### src/rtl/dma_mem_ctrl.sv
// rtl/dma_mem_ctrl.sv - Bus-to-SRAM controller: single-beat writes and block-read bursts
// after a fixed number of wait states.
module dma_mem_ctrl #(
  parameter int dma_data_width_p  = 1,
  parameter int block_width_p     = 4,
  parameter int wait_cycles_p     = 2,
  parameter int sram_addr_width_p = 10
) (
  input  logic                            clk_i,
  input  logic                            nreset_i,
  input  logic                            mem_valid_i,
  output logic                            mem_ready_o,
  input  logic                            mem_we_i,
  input  logic [31:0]                     mem_addr_i,
  input  logic [dma_data_width_p*32-1:0]  mem_wdata_i,
  output logic                            mem_valid_o,
  output logic [dma_data_width_p*32-1:0]  mem_data_o,
  output logic                            sram_en_o,
  output logic                            sram_we_o,
  output logic [sram_addr_width_p-1:0]    sram_addr_o,
  output logic [dma_data_width_p*32-1:0]  sram_wdata_o,
  input  logic [dma_data_width_p*32-1:0]  sram_rdata_i
);

  localparam int data_w_lp    = dma_data_width_p * 32;
  localparam int burst_len_lp = block_width_p / dma_data_width_p;
  localparam int burst_w_lp   = (burst_len_lp > 1) ? $clog2(burst_len_lp) : 1;
  localparam int wait_w_lp    = (wait_cycles_p > 1) ? $clog2(wait_cycles_p + 1) : 1;
  localparam int shift_lp     = 2 + $clog2(dma_data_width_p);

  typedef enum logic [1:0] {IDLE, WAIT, WR, RD} state_t;

  state_t                        state_q, state_d;
  logic [wait_w_lp-1:0]          wait_q, wait_d;
  logic [burst_w_lp-1:0]         burst_q, burst_d;
  logic                          we_q;
  logic [sram_addr_width_p-1:0]  idx_q;
  logic [data_w_lp-1:0]          wdata_q;
  logic                          valid_q;
  logic                          rd_strobe;
  logic                          accept;
  logic [31:0]                   beat_addr;
  logic [sram_addr_width_p-1:0]  base_idx;
  logic                          unused_beat_bits;

  assign mem_ready_o      = (state_q == IDLE) & nreset_i;
  assign accept           = mem_valid_i & mem_ready_o;
  assign beat_addr        = mem_addr_i >> shift_lp;
  assign unused_beat_bits = ^beat_addr;
  // Bursts always cover a whole aligned block regardless of the requested word.
  assign base_idx         = idx_q & ~sram_addr_width_p'(burst_len_lp - 1);
  assign mem_valid_o      = valid_q;
  assign mem_data_o       = sram_rdata_i;

  always_comb begin
    state_d      = state_q;
    wait_d       = wait_q;
    burst_d      = burst_q;
    sram_en_o    = 1'b0;
    sram_we_o    = 1'b0;
    sram_addr_o  = idx_q;
    sram_wdata_o = wdata_q;
    rd_strobe    = 1'b0;
    case (state_q)
      IDLE: begin
        if (accept) begin
          burst_d = '0;
          if (wait_cycles_p > 0) begin
            state_d = WAIT;
            wait_d  = wait_w_lp'(wait_cycles_p);
          end else begin
            state_d = mem_we_i ? WR : RD;
          end
        end
      end
      WAIT: begin
        wait_d = wait_q - wait_w_lp'(1);
        if (wait_q <= wait_w_lp'(1)) state_d = we_q ? WR : RD;
      end
      WR: begin
        sram_en_o = 1'b1;
        sram_we_o = 1'b1;
        state_d   = IDLE;
      end
      RD: begin
        sram_en_o   = 1'b1;
        sram_addr_o = base_idx + sram_addr_width_p'(burst_q);
        rd_strobe   = 1'b1;
        if (burst_q == burst_w_lp'(burst_len_lp - 1)) begin
          state_d = IDLE;
          burst_d = '0;
        end else begin
          burst_d = burst_q + burst_w_lp'(1);
        end
      end
      default: state_d = IDLE;
    endcase
  end

  always_ff @(posedge clk_i or negedge nreset_i) begin
    if (!nreset_i) begin
      state_q <= IDLE;
      wait_q  <= '0;
      burst_q <= '0;
      valid_q <= 1'b0;
      we_q    <= 1'b0;
      idx_q   <= '0;
      wdata_q <= '0;
    end else begin
      state_q <= state_d;
      wait_q  <= wait_d;
      burst_q <= burst_d;
      valid_q <= rd_strobe;
      if (accept) begin
        we_q    <= mem_we_i;
        idx_q   <= beat_addr[sram_addr_width_p-1:0];
        wdata_q <= mem_wdata_i;
      end
    end
  end

endmodule
### config.mk
export PLATFORM = asap7
export DESIGN_NAME = dma_mem_ctrl
export DESIGN_NICKNAME = d
export VERILOG_FILES = /design/src/rtl/dma_mem_ctrl.sv
export SDC_FILE = /design/constraint.sdc
export NUM_CORES = 1
export LEC_CHECK = 0
export BUFFER_PORTS_ARGS = -buffer_cell BUFx2_ASAP7_75t_R
export CAP_MARGIN = 25
export CORE_MARGIN = 1
export CORE_UTILIZATION = 30
export CORNER = WC
export DETAILED_ROUTE_END_ITERATION = 10
export GPL_ROUTABILITY_DRIVEN = 0
export PLACE_DENSITY = 0.64
export SYNTH_ARGS = -nofsm -noshare
export SYNTH_HDL_FRONTEND = slang
export SYNTH_SLANG_ARGS = --single-unit
### constraint.sdc
# times in ps, capacitances in fF
create_clock -name clk_i -period 430 [get_ports clk_i]
set_input_delay 43 -clock clk_i [delete_from_list [all_inputs] [get_ports clk_i]]
set_output_delay 43 -clock clk_i [all_outputs]
set_load 5 [all_outputs]
## Word-level counts from Yosys, hierarchy flattened

Index checks and enable logic that the tools add are counted.
W data, S select, Z words.

- Input port bits: 100
- Output and inout bits: 78
- Bits in registers: 50

- Bitwise logic cells: 2
- Eq/ne operators: 7
- Reduce and logical (&&, ||, !) cells: 7
- Add/subtract/negate cells: 3
- Mux-type cells: 14
- Magnitude comparators: 1

Operators with widths:

| cell | count |
|---|---|
| $mux W2 | 6 |
| $add A10 B2 Y10 | 1 |
| $mux W10 | 1 |
| $pmux W2 S2 | 2 |
| $pmux W2 S4 | 1 |
| $eq A2 B2 Y1 const B | 3 |
| $ne A2 B2 Y1 const B | 3 |
| $mux W1 | 4 |
| $reduce_and A2 Y1 | 2 |
| $reduce_bool A2 Y1 | 2 |
| $reduce_and A3 Y1 | 1 |
| $add A2 B1 Y2 const B | 1 |
| $and A1 B1 Y1 | 2 |
| $eq A2 B1 Y1 const B | 1 |
| $le A2 B1 Y1 const B | 1 |
| $logic_not A2 Y1 | 1 |
| $reduce_or A2 Y1 | 1 |
| $sub A2 B1 Y2 const B | 1 |

## Depth between registers and ports, before layout

Gate-level depths: netlist of the first run.

- Depth after elaboration: 5
- Mapped depth: 6

## Least setup slack after synthesis of the first run

No wires, ideal clock.

- Path type: register -> register
- From: register state_q[0]
- To: register wdata_q[3], in the netlist sram_wdata_o[3]
- Cell stages (with the launch flop): 7
- Buffers on the path: 4
- Period minus slack after synthesis: 329.5 ps
- Slack: 100.5 ps
- Library setup time: 34.6 ps
- Data arrival time: 294.9 ps
- Cell sequence: DFFASRHQNx1 BUFx6f AND4x1 BUFx6f BUFx12f BUFx4f OA21x2

- Cells in the longest elaborated chain, start to end: 3

Ends and longest elaborated chain:

| what | RTL line | text |
|---|---|---|
| start, declared | 33 | `state_t state_q, state_d;` |
| start signal, assigned | 110 | `state_q <= state_d;` |
| $logic_not A2 Y1 | 46 | `assign mem_ready_o = (state_q == IDLE) & nreset_i;` |
| $and A1 B1 Y1 | 46 |  |
| $and A1 B1 Y1 | 47 | `assign accept = mem_valid_i & mem_ready_o;` |
| end signal, assigned | 117 | `wdata_q <= mem_wdata_i;` |
| end, declared | 38 | `logic [data_w_lp-1:0] wdata_q;` |

No other way between the ends.
A chain may end at the register's enable or synchronous reset.

## Worst setup path in the final report of the first run

- From: register state_q[1]
- To: output port sram_addr_o[0]

- Cells in the longest elaborated chain, start to end: 2

Ends and longest elaborated chain:

| what | RTL line | text |
|---|---|---|
| $eq A2 B2 Y1 | 64 | `case (state_q)` |
| $mux W10 | 64 |  |
| end, declared | 20 | `output logic [sram_addr_width_p-1:0] sram_addr_o,` |

No other way between the ends.

==> reports/results.ini, run 1 <==
[outcome]
status = finished, final reports clean

[synthesis]
yosys.area_share.simple = 0.1549
synth_cell_types = 23
synth_comb_area_leader = buffers and inverters
synth_warnings = 1
postSynthCellCount = 265
synth_compound_area_frac = 0.1339
synth_xor_area_frac = 0
synth_fa_ha_area_frac = 0
syn_area_per_cell_sq_um = 0.1360
synth_area_leaders = DFFASRHQNx1 (53%), NOR2x1 (10%), AO21x1 (10%), BUFx2 (8.9%), INVx1 (5.7%)
synth_top_area_frac = 0.5259
synth_area_sq_um = 36.04
synth_area_leader_cell = DFFASRHQNx1
ys_ff_latch = 50
synth_seq_area_share = 0.5259

[timing]
fin_crit_sh = 0.9446
skew_ps = 4.541
fmax_mhz = 2462
hold_violations = 0
setup_violations = 0
fin_setup_tns_ps = 0
period_minus_slack_ps = 406.2
drv_slew = 0
worst_slew_pin_slew_ps = 195.3
max_slew_margin = 0.3898
rsz0062_at_grt = false

[detailed_routing]
wire_per_inst_um = 1.400
wl_m4_um = 65
drt_pre_antenna_iters = 2
route.detailed.drc = 0
num_vias = 2541
wl_m3_um = 328
wl_um = 689
antenna_left = 0
m2_length_um = 232
viasPerCell = 5.165
drt_iter0_drc = 30

[cts]
clock_latency_ps = 83
cts_sinks = 50
cts_buffers = 5
cts_tree = done
htree_num_levels = 2
clock_path_buffers = 2
cts-root-buf = BUFx4
cts.clk_slew.worst_paths_ps = 40

[critical_path]
startpoint = state_q[1]$_DFFE_PN0P_
startpoint_type = flip-flop
cp-end-kind = output port
critPathArrivalTime_ps = 363
required_ps = 387
path_max_fanout = 9
setup.worst_path.class = flip-flop to output port
worstReg2RegStart = state_q[0]$_DFFE_PN0P_

[finish]
final_nets = 511
syn_to_final_growth_pct = 31.63
final_cell_mix = BUFx2 (140), DFFASRHQNx1 (50), TIEHIx1 (50)
drive_above_1_share = 0.3932
final_common_cell = BUFx2
n_antenna_cell = 0
nFillCells = 626
final_cell_area_sq_um = 47.44
fin_cells = 492

[power]
power.density_nw_per_um2 = 12460
peakVddDrop_v = 0.004388
power_leakage_nw = 418.1

[flow_run]
maxCapViolCount = 0

[placement]
dpl_cell_area_sq_um = 43.11
dpl.hpwl_um = 491.6
io_buffers = 91
dpl.cell_count = 438

[global_route]
grt_use_total = 0.05117
grt_pass1_wl_mm = 1.108
first_global_vias = 2545
grt_max_degree = 60
grt_overflow = 0

[die]
core_sq_um = 117.8
rows = 40
pin_count = 178
fp.dieH_um = 12.96
initial_core_util = 0.3059
die_width_um = 12.96
die-area_sq_um = 168.0

[min_path]
hp-class = primary input to asynchronous set/reset pin

-- synthesized netlist by cell type --
| cell | instances |
|---|---|
| OR4x1 | 1 |
| OA21x2 | 5 |
| BUFx6f | 6 |
| AOI21x1 | 1 |
| NOR2x1 | 43 |
| NAND2x1 | 4 |
| INVx1 | 47 |
| AO21x1 | 42 |
| BUFx2 | 44 |
| AND2x2 | 2 |
| BUFx4f | 2 |
| OA211x2 | 2 |
| TIEHIx1 | 1 |
| DFFASRHQNx1 | 50 |
| NOR3x1 | 1 |
| AND3x1 | 4 |
| OR2x2 | 1 |
| OR3x1 | 4 |
| OAI22x1 | 1 |
| NOR2x2 | 1 |
| AOI22x1 | 1 |
| AND4x1 | 1 |
| BUFx12f | 1 |
-- area by class of cell --
type	count	area (sq um)	share of cell area
clock buffer	8	0.9623	0.02028
tap	80	2.333	0.04917
multi-input combinational	114	10.41	0.2194
sequential	50	18.95	0.3995
inverter	47	2.056	0.04333
tie	50	2.187	0.04610
timing repair buffer	143	10.54	0.2222
-- worst paths after layout --
check                                                to  slack (ps)  cells past startpoint
min in group clk_i         sram_wdata_o[20]$_DFFE_PN0P_           9                      3
max in group asynchronous  sram_wdata_o[24]$_DFFE_PN0P_         335                      3
min reg2reg                       wait_q[0]$_DFFE_PN0P_          94                      1
max                                      sram_addr_o[0]          24                      5
min                              state_q[0]$_DFFE_PN0P_           7                      3
max reg2reg                      burst_q[1]$_DFFE_PN0P_          38                      4
-- timing repair --
item,in CTS,in global routing
resized for setup,0,1
setup endpoints to repair,1,2
setup buffers,2,0
hold buffers,44,0
cloned,0,0
endpoints found under the hold margin,49,0
-- critical path: stages, from the launching register on --
cell and delay, ps:
DFFASRHQNx1 94, BUFx3 47, NOR2x2 29, NAND2x1 29, OA21x2 38, BUFx2 41
-- state kept, by name, summed over array words and instances (netlist names) --
signal	flops
burst_q	2
idx_q	10
mem_valid_o	1
sram_wdata_o	32
state_q	2
wait_q	2
we_q	1
-- cell families (layout without fill, tap and decap cells) --
group,count (synthesis),count (layout)
buffers and inverters,100,198
AND/OR/NAND/NOR,62,62
AO/OA/AOI/OAI,52,52
flip-flops,50,50
other,1,50
-- power breakdown --
group / total [mW] / switching, mW / internal (mW)
Combinational: 0.304 / 0.175 / 0.129
Clock: 0.0648 / 0.0328 / 0.0320
Sequential: 0.222 / 0.0402 / 0.182
-- layer usage --
metal,GRT usage,part of all wire,vias up
M1,-,-,1004
M2,0.09535,0.34,1276
M3,0.1060,0.48,147
M4,0.02321,0.094,104
M5,0.02595,0.089,10
M6,0.002247,0.0015,0
M7,0,0,-
-- stage by stage --
stage,utilization,hold WS [ps],power (mW),worst slack (ps)
after floorplan,-,14.75,0.4769,100.5
after global placement,0.3660,45.76,0.5222,49.32
after detailed placement,0.3660,46.29,0.5251,41.51
after CTS,0.4026,5.113,0.5972,7.536
after global routing,0.4027,3.028,0.6159,9.058
final,0.4027,6.822,0.5910,23.82
(Power assumes the default switching activity.)
==> inputs of run 2 (changes only) <==
- PLACE_DENSITY: 0.64 -> default
==> run 2 against run 1 <==
Effect of this change:
- core utilization hardly changed
- clock skew hardly changed
- setup slack better by 5.2 ps
- critical path type unchanged
- die area stayed put
- hold slack worse by 6.5 ps
- sequential power hardly changed
- largest power group unchanged
- clock power is 0.8% lower
- non-clock buffer count is 2 lower
- wire length is 0.44% lower
- final cell count is 0.41% lower
- highest routed layer unchanged
==> reports/results.ini, run 2 (synthesis gave the netlist of run 1 again) <==
[global_route]
grt_max_degree = 53  ; was 60
first_global_vias = 2526  ; was 2545
grt_use_total = 0.05086  ; was 0.05117
grt_pass1_wl_mm = 1.118  ; was 1.108 mm
grt_overflow = 0  ; unchanged

[timing]
fmax_mhz = 2494  ; was 2462 MHz
fin_crit_sh = 0.9325  ; was 0.9446
fin_setup_tns_ps = 0  ; unchanged
rsz0062_at_grt = false  ; unchanged
max_slew_margin = 0.5334  ; was 0.3898
period_minus_slack_ps = 401.0  ; was 406.2 ps
skew_ps = 4.533  ; was 4.541 ps
drv_slew = 0  ; unchanged
setup_violations = 0  ; unchanged
hold_violations = 0  ; unchanged
worst_slew_pin_slew_ps = 149.3  ; was 195.3 ps

[finish]
final_nets = 509  ; was 511
syn_to_final_growth_pct = 31.59  ; was 31.63%
final_cell_mix = BUFx2 (135), DFFASRHQNx1 (50), TIEHIx1 (50)  ; was BUFx2 (140), DFFASRHQNx1 (50), TIEHIx1 (50)
n_antenna_cell = 0  ; unchanged
largest_register_ff_count = 32  ; unchanged
drive_above_1_share = 0.3902  ; was 0.3932
final_common_cell = BUFx2  ; unchanged
nFillCells = 608  ; was 626
final_cell_area_sq_um = 47.43  ; was 47.44 sq um

[cts]
cts_tree = done  ; unchanged
htree_num_levels = 2  ; unchanged
cts.clk_slew.worst_paths_ps = 39  ; was 40 ps
clock_path_buffers = 2  ; unchanged
cts_sinks = 50  ; unchanged
cts_buffers = 5  ; unchanged
cts-root-buf = BUFx4  ; unchanged
clock_latency_ps = 83  ; about the same

[die]
die_width_um = 12.96  ; unchanged
die-area_sq_um = 168.0  ; unchanged
rows = 40  ; unchanged
fp.dieH_um = 12.96  ; unchanged
core_sq_um = 117.8  ; unchanged
pin_count = 178  ; unchanged
initial_core_util = 0.3059  ; unchanged

[outcome]
status = finished, final reports clean  ; unchanged

[detailed_routing]
antenna_left = 0  ; unchanged
route.detailed.drc = 0  ; unchanged
drt_pre_antenna_iters = 3  ; was 2
wl_um = 686  ; was 689 um
num_vias = 2493  ; was 2541
viasPerCell = 5.088  ; was 5.165
wire_per_inst_um = 1.400  ; about the same
drt_iter0_drc = 53  ; was 30

[critical_path]
ff2ff_path_depth = 3  ; was 4
setup.worst_path.class = flip-flop to output port  ; unchanged
startpoint_type = flip-flop  ; unchanged
cp-end-kind = output port  ; unchanged
critPathArrivalTime_ps = 358  ; was 363 ps
worstReg2RegStart = state_q[0]$_DFFE_PN0P_  ; unchanged
reg2reg_to = sram_wdata_o[9]$_DFFE_PN0P_  ; was burst_q[1]$_DFFE_PN0P_
path_max_fanout = 9  ; unchanged
r2r_slack_ps = 84  ; was 38 ps
required_ps = 387  ; about the same

[power]
peakVddDrop_v = 0.003927  ; was 0.004388 V
power.density_nw_per_um2 = 12470  ; was 12460 nW/um^2
power_leakage_nw = 422.2  ; was 418.1 nW

[flow_run]
maxCapViolCount = 0  ; unchanged

[placement]
dpl_cell_area_sq_um = 43.23  ; was 43.11 sq um
io_buffers = 91  ; unchanged
dpl.hpwl_um = 503.9  ; was 491.6 um

[min_path]
hp-class = primary input to asynchronous set/reset pin  ; unchanged

## run 2: cell types whose count changed in the layout (fill, tap and decap cells not counted)
cell,delta
BUFx2,-5
BUFx5,+3
## run 2: metal layers
metal,routed length [um],vias up,part of all wire,GRT usage
M2,235,1232,0.34,0.09456
M3,303,142,0.44,0.09701
M5,63,16,0.092,0.02743
M7,0,-,0,0
M4,82,103,0.12,0.03230
M6,2,0,0.0029,0.002622
M1,-,1000,-,-
## run 2: per-stage QoR
| stage | util | hold WS [ps] | power [mW] | setup slack, ps | std cells |
|---|---|---|---|---|---|
| 6_report | 0.4026 | 0.3661 | 0.5915 | 29.02 | 490 |
| 3_5_place_dp | 0.3670 | 79.45 | 0.5255 | 90.54 | 438 |
| 2_1_floorplan | - | 14.75 | 0.4769 | 100.5 | 314 |
| 5_1_grt | 0.4026 | 2.207 | 0.6167 | 9.205 | 490 |
| 3_3_place_gp | 0.3670 | 79.26 | 0.5232 | 91.39 | 438 |
| 4_1_cts | 0.4024 | 1.794 | 0.5972 | 10.62 | 490 |
## run 2: repair_timing
item	in CTS	in global routing
hold endpoints to repair	42	0
resized for setup	0	2
setup buffers	2	0
hold buffers	42	0
endpoints found under the setup margin	1	2
pin swaps	0	0
## run 2: area by class of cell
type | instances | area (sq um) | share of cell area
Tie cell | 50 | 2.187 | 0.04611
Multi-Input combinational cell | 114 | 10.41 | 0.2195
Tap cell | 80 | 2.333 | 0.04919
Inverter | 47 | 2.056 | 0.04334
Timing Repair Buffer | 141 | 10.53 | 0.2220
Clock buffer | 8 | 0.9623 | 0.02029
Sequential cell | 50 | 18.95 | 0.3996
## run 2: worst max path at each step
stage | slack [ps] | cells after the start | endpoint | startpoint
floorplan | 101 | 6 | sram_wdata_o[3]$_DFFE_PN0P_ | state_q[0]$_DFFE_PN0P_
global route | 9 | 5 | sram_addr_o[0] | state_q[0]$_DFFE_PN0P_
CTS | 11 | 5 | sram_addr_o[0] | state_q[0]$_DFFE_PN0P_
global placement | 91 | 3 | sram_wdata_o[13]$_DFFE_PN0P_ | state_q[0]$_DFFE_PN0P_
detailed placement | 91 | 5 | sram_addr_o[0] | state_q[0]$_DFFE_PN0P_
finish | 29 | 5 | sram_addr_o[0] | state_q[1]$_DFFE_PN0P_
## run 2: power by group
group	internal [mW]	switching, mW
logic	0.130	0.176
registers	0.182	0.0393
clock network	0.0320	0.0323
## run 2: worst max-delay path, cell delays in order (launching register included)
cell         delay (ps)
DFFASRHQNx1          93
BUFx3                46
NOR2x2               28
NAND2x1              26
OA21x2               38
BUFx2                41
==> inputs of run 3 (changes only) <==
- CORE_ASPECT_RATIO: default -> 0.75
- HOLD_SLACK_MARGIN: default -> 5.0
- RECOVER_POWER: default -> 100
==> run 3 against run 2 <==
Effect of this change:
- critical path depth is the same
- wire length fell by 0.87%
- power is 2.4% lower
- largest cell class unchanged
- largest power group unchanged
- highest routed layer unchanged
==> reports/results.ini, run 3 (synthesis gave the netlist of run 1 again) <==
[outcome]
status = finished, final reports clean  ; unchanged

[timing]
rsz0062_at_grt = false  ; unchanged
max_slew_margin = 0.3737  ; was 0.5334
hold_violations = 0  ; unchanged
skew_ps = 4.777  ; was 4.533 ps
drv_slew = 0  ; unchanged
fmax_mhz = 2475  ; was 2494 MHz
period_minus_slack_ps = 404.0  ; was 401.0 ps
setup_violations = 0  ; unchanged
worst_slew_pin_slew_ps = 200.4  ; was 149.3 ps
fin_setup_tns_ps = 0  ; unchanged
fin_crit_sh = 0.9396  ; was 0.9325
worst_slack_ps = 25.99  ; was 29.02 ps

[critical_path]
required_ps = 387  ; about the same
startpoint = state_q[0]$_DFFE_PN0P_  ; was state_q[1]$_DFFE_PN0P_
cp-end-kind = output port  ; unchanged
worstReg2RegStart = state_q[0]$_DFFE_PN0P_  ; unchanged
critPathArrivalTime_ps = 361  ; was 358 ps
startpoint_type = flip-flop  ; unchanged
path_max_fanout = 9  ; unchanged
setup.worst_path.class = flip-flop to output port  ; unchanged

[cts]
cts-root-buf = BUFx4  ; unchanged
cts_buffers = 5  ; unchanged
cts_sinks = 50  ; unchanged
cts.clk_slew.worst_paths_ps = 38  ; was 39 ps
cts_tree = done  ; unchanged
clock_latency_ps = 82  ; was 83 ps
clock_path_buffers = 2  ; unchanged
htree_num_levels = 2  ; unchanged

[detailed_routing]
route.detailed.drc = 0  ; unchanged
num_vias = 2510  ; was 2493
drt_iter0_drc = 33  ; was 53
wire_per_inst_um = 1.414  ; was 1.400 um
antenna_left = 0  ; unchanged
wl_um = 680  ; was 686 um
drt_pre_antenna_iters = 3  ; unchanged
viasPerCell = 5.218  ; was 5.088

[die]
pin_count = 178  ; unchanged
core_sq_um = 115.5  ; was 117.8 sq um
fp.dieH_um = 11.49  ; was 12.96 um
die_width_um = 14.66  ; was 12.96 um
initial_core_util = 0.3120  ; was 0.3059
rows = 34  ; was 40
die-area_sq_um = 168.4  ; was 168.0 sq um

[flow_run]
maxCapViolCount = 0  ; unchanged

[global_route]
grt_use_total = 0.05140  ; was 0.05086
first_global_vias = 2524  ; was 2526
grt_pass1_wl_mm = 1.125  ; was 1.118 mm
grt_overflow = 0  ; unchanged
grt_max_degree = 45  ; was 53

[finish]
syn_to_final_growth_pct = 30.02  ; was 31.59%
fin_util = 0.4057  ; was 0.4026
n_antenna_cell = 0  ; unchanged
final_nets = 513  ; was 509
drive_above_1_share = 0.3947  ; was 0.3902
fin_cells = 481  ; was 490
final_common_cell = BUFx2  ; unchanged
final_cell_mix = BUFx2 (144), DFFASRHQNx1 (50), TIEHIx1 (50)  ; was BUFx2 (135), DFFASRHQNx1 (50), TIEHIx1 (50)
largest_register_ff_count = 32  ; unchanged

[power]
power.density_nw_per_um2 = 12320  ; was 12470 nW/um^2
peakVddDrop_v = 0.002154  ; was 0.003927 V
power_leakage_nw = 411.1  ; was 422.2 nW

[placement]
pre_cts_ws_ps = 62.96  ; was 90.54 ps
dpl.cell_count = 428  ; was 438
io_buffers = 91  ; unchanged
dpl.hpwl_um = 489.5  ; was 503.9 um

[min_path]
hp-class = primary input to flip-flop  ; was primary input to asynchronous set/reset pin
min-delay-start = mem_wdata_i[23]

run 3: cell types whose count changed in the layout (fill, tap and decap cells not counted), sizes merged:
| cell | delta |
|---|---|
| BUF | +3 |
run 3: routing by layer:
layer / global-route usage / vias to the layer above / wire (um)
M7: 0 / - / 0
M6: 0.002252 / 0 / 1
M5: 0.02439 / 10 / 56
M4: 0.02812 / 101 / 72
M3: 0.09688 / 136 / 293
M2: 0.1039 / 1256 / 257
M1: - / 1007 / -
run 3: power by group:
group          switching, mW  leakage (nW)  internal (mW)  total (mW)
Sequential            0.0391           116          0.182       0.221
Clock                 0.0305          10.1         0.0201      0.0505
Combinational          0.176           285          0.130       0.306
Total                  0.246           411          0.332       0.578
run 3: repair_timing:
action | in CTS | in global routing
hold buffers | 44 | 0
endpoints found under the hold margin | 52 | 0
setup endpoints to repair | 1 | 2
resized for setup | 1 | 1
setup buffers | 2 | 0
pin swaps | 1 | 0
run 3: worst max-delay path, cell delays in order, from the launching register on:
cell and delay (ps):
DFFASRHQNx1 93, BUFx3 49, NOR2x2 30, NAND2x1 26, OA21x2 38, BUFx2 41
run 3: layout make-up:
type                       instances  area (sq um)
timing repair buffer             145         10.61
tap                               68         1.983
fill                             580         68.64
tie                               50         2.187
inverter                          47         2.056
multi-input combinational        114         10.41
sequential                        50         18.95
clock buffer                       7        0.6561
run 3: worst paths after layout:
path | end | slack [ps] | cells past startpoint
max | sram_addr_o[0] | 26 | 5
min | sram_wdata_o[23]$_DFFE_PN0P_ | 11 | 3
max reg2reg | sram_wdata_o[17]$_DFFE_PN0P_ | 35 | 4
min reg2reg | wait_q[0]$_DFFE_PN0P_ | 94 | 1
max in group asynchronous | sram_wdata_o[26]$_DFFE_PN0P_ | 339 | 3
min in group asynchronous | sram_wdata_o[14]$_DFFE_PN0P_ | 14 | 3
run 3: through the flow:
| stage | instance area, sq um | hold WS (ps) | total power, mW |
|---|---|---|---|
| 6_report | 46.86 | 11.20 | 0.5775 |
| 2_1_floorplan | 38.19 | 14.75 | 0.4769 |
| 5_1_grt | 46.86 | 5.130 | 0.6033 |
| 3_3_place_gp | 42.91 | 45.43 | 0.5228 |
| 3_5_place_dp | 42.91 | 45.41 | 0.5258 |
| 4_1_cts | 46.93 | 6.210 | 0.5842 |
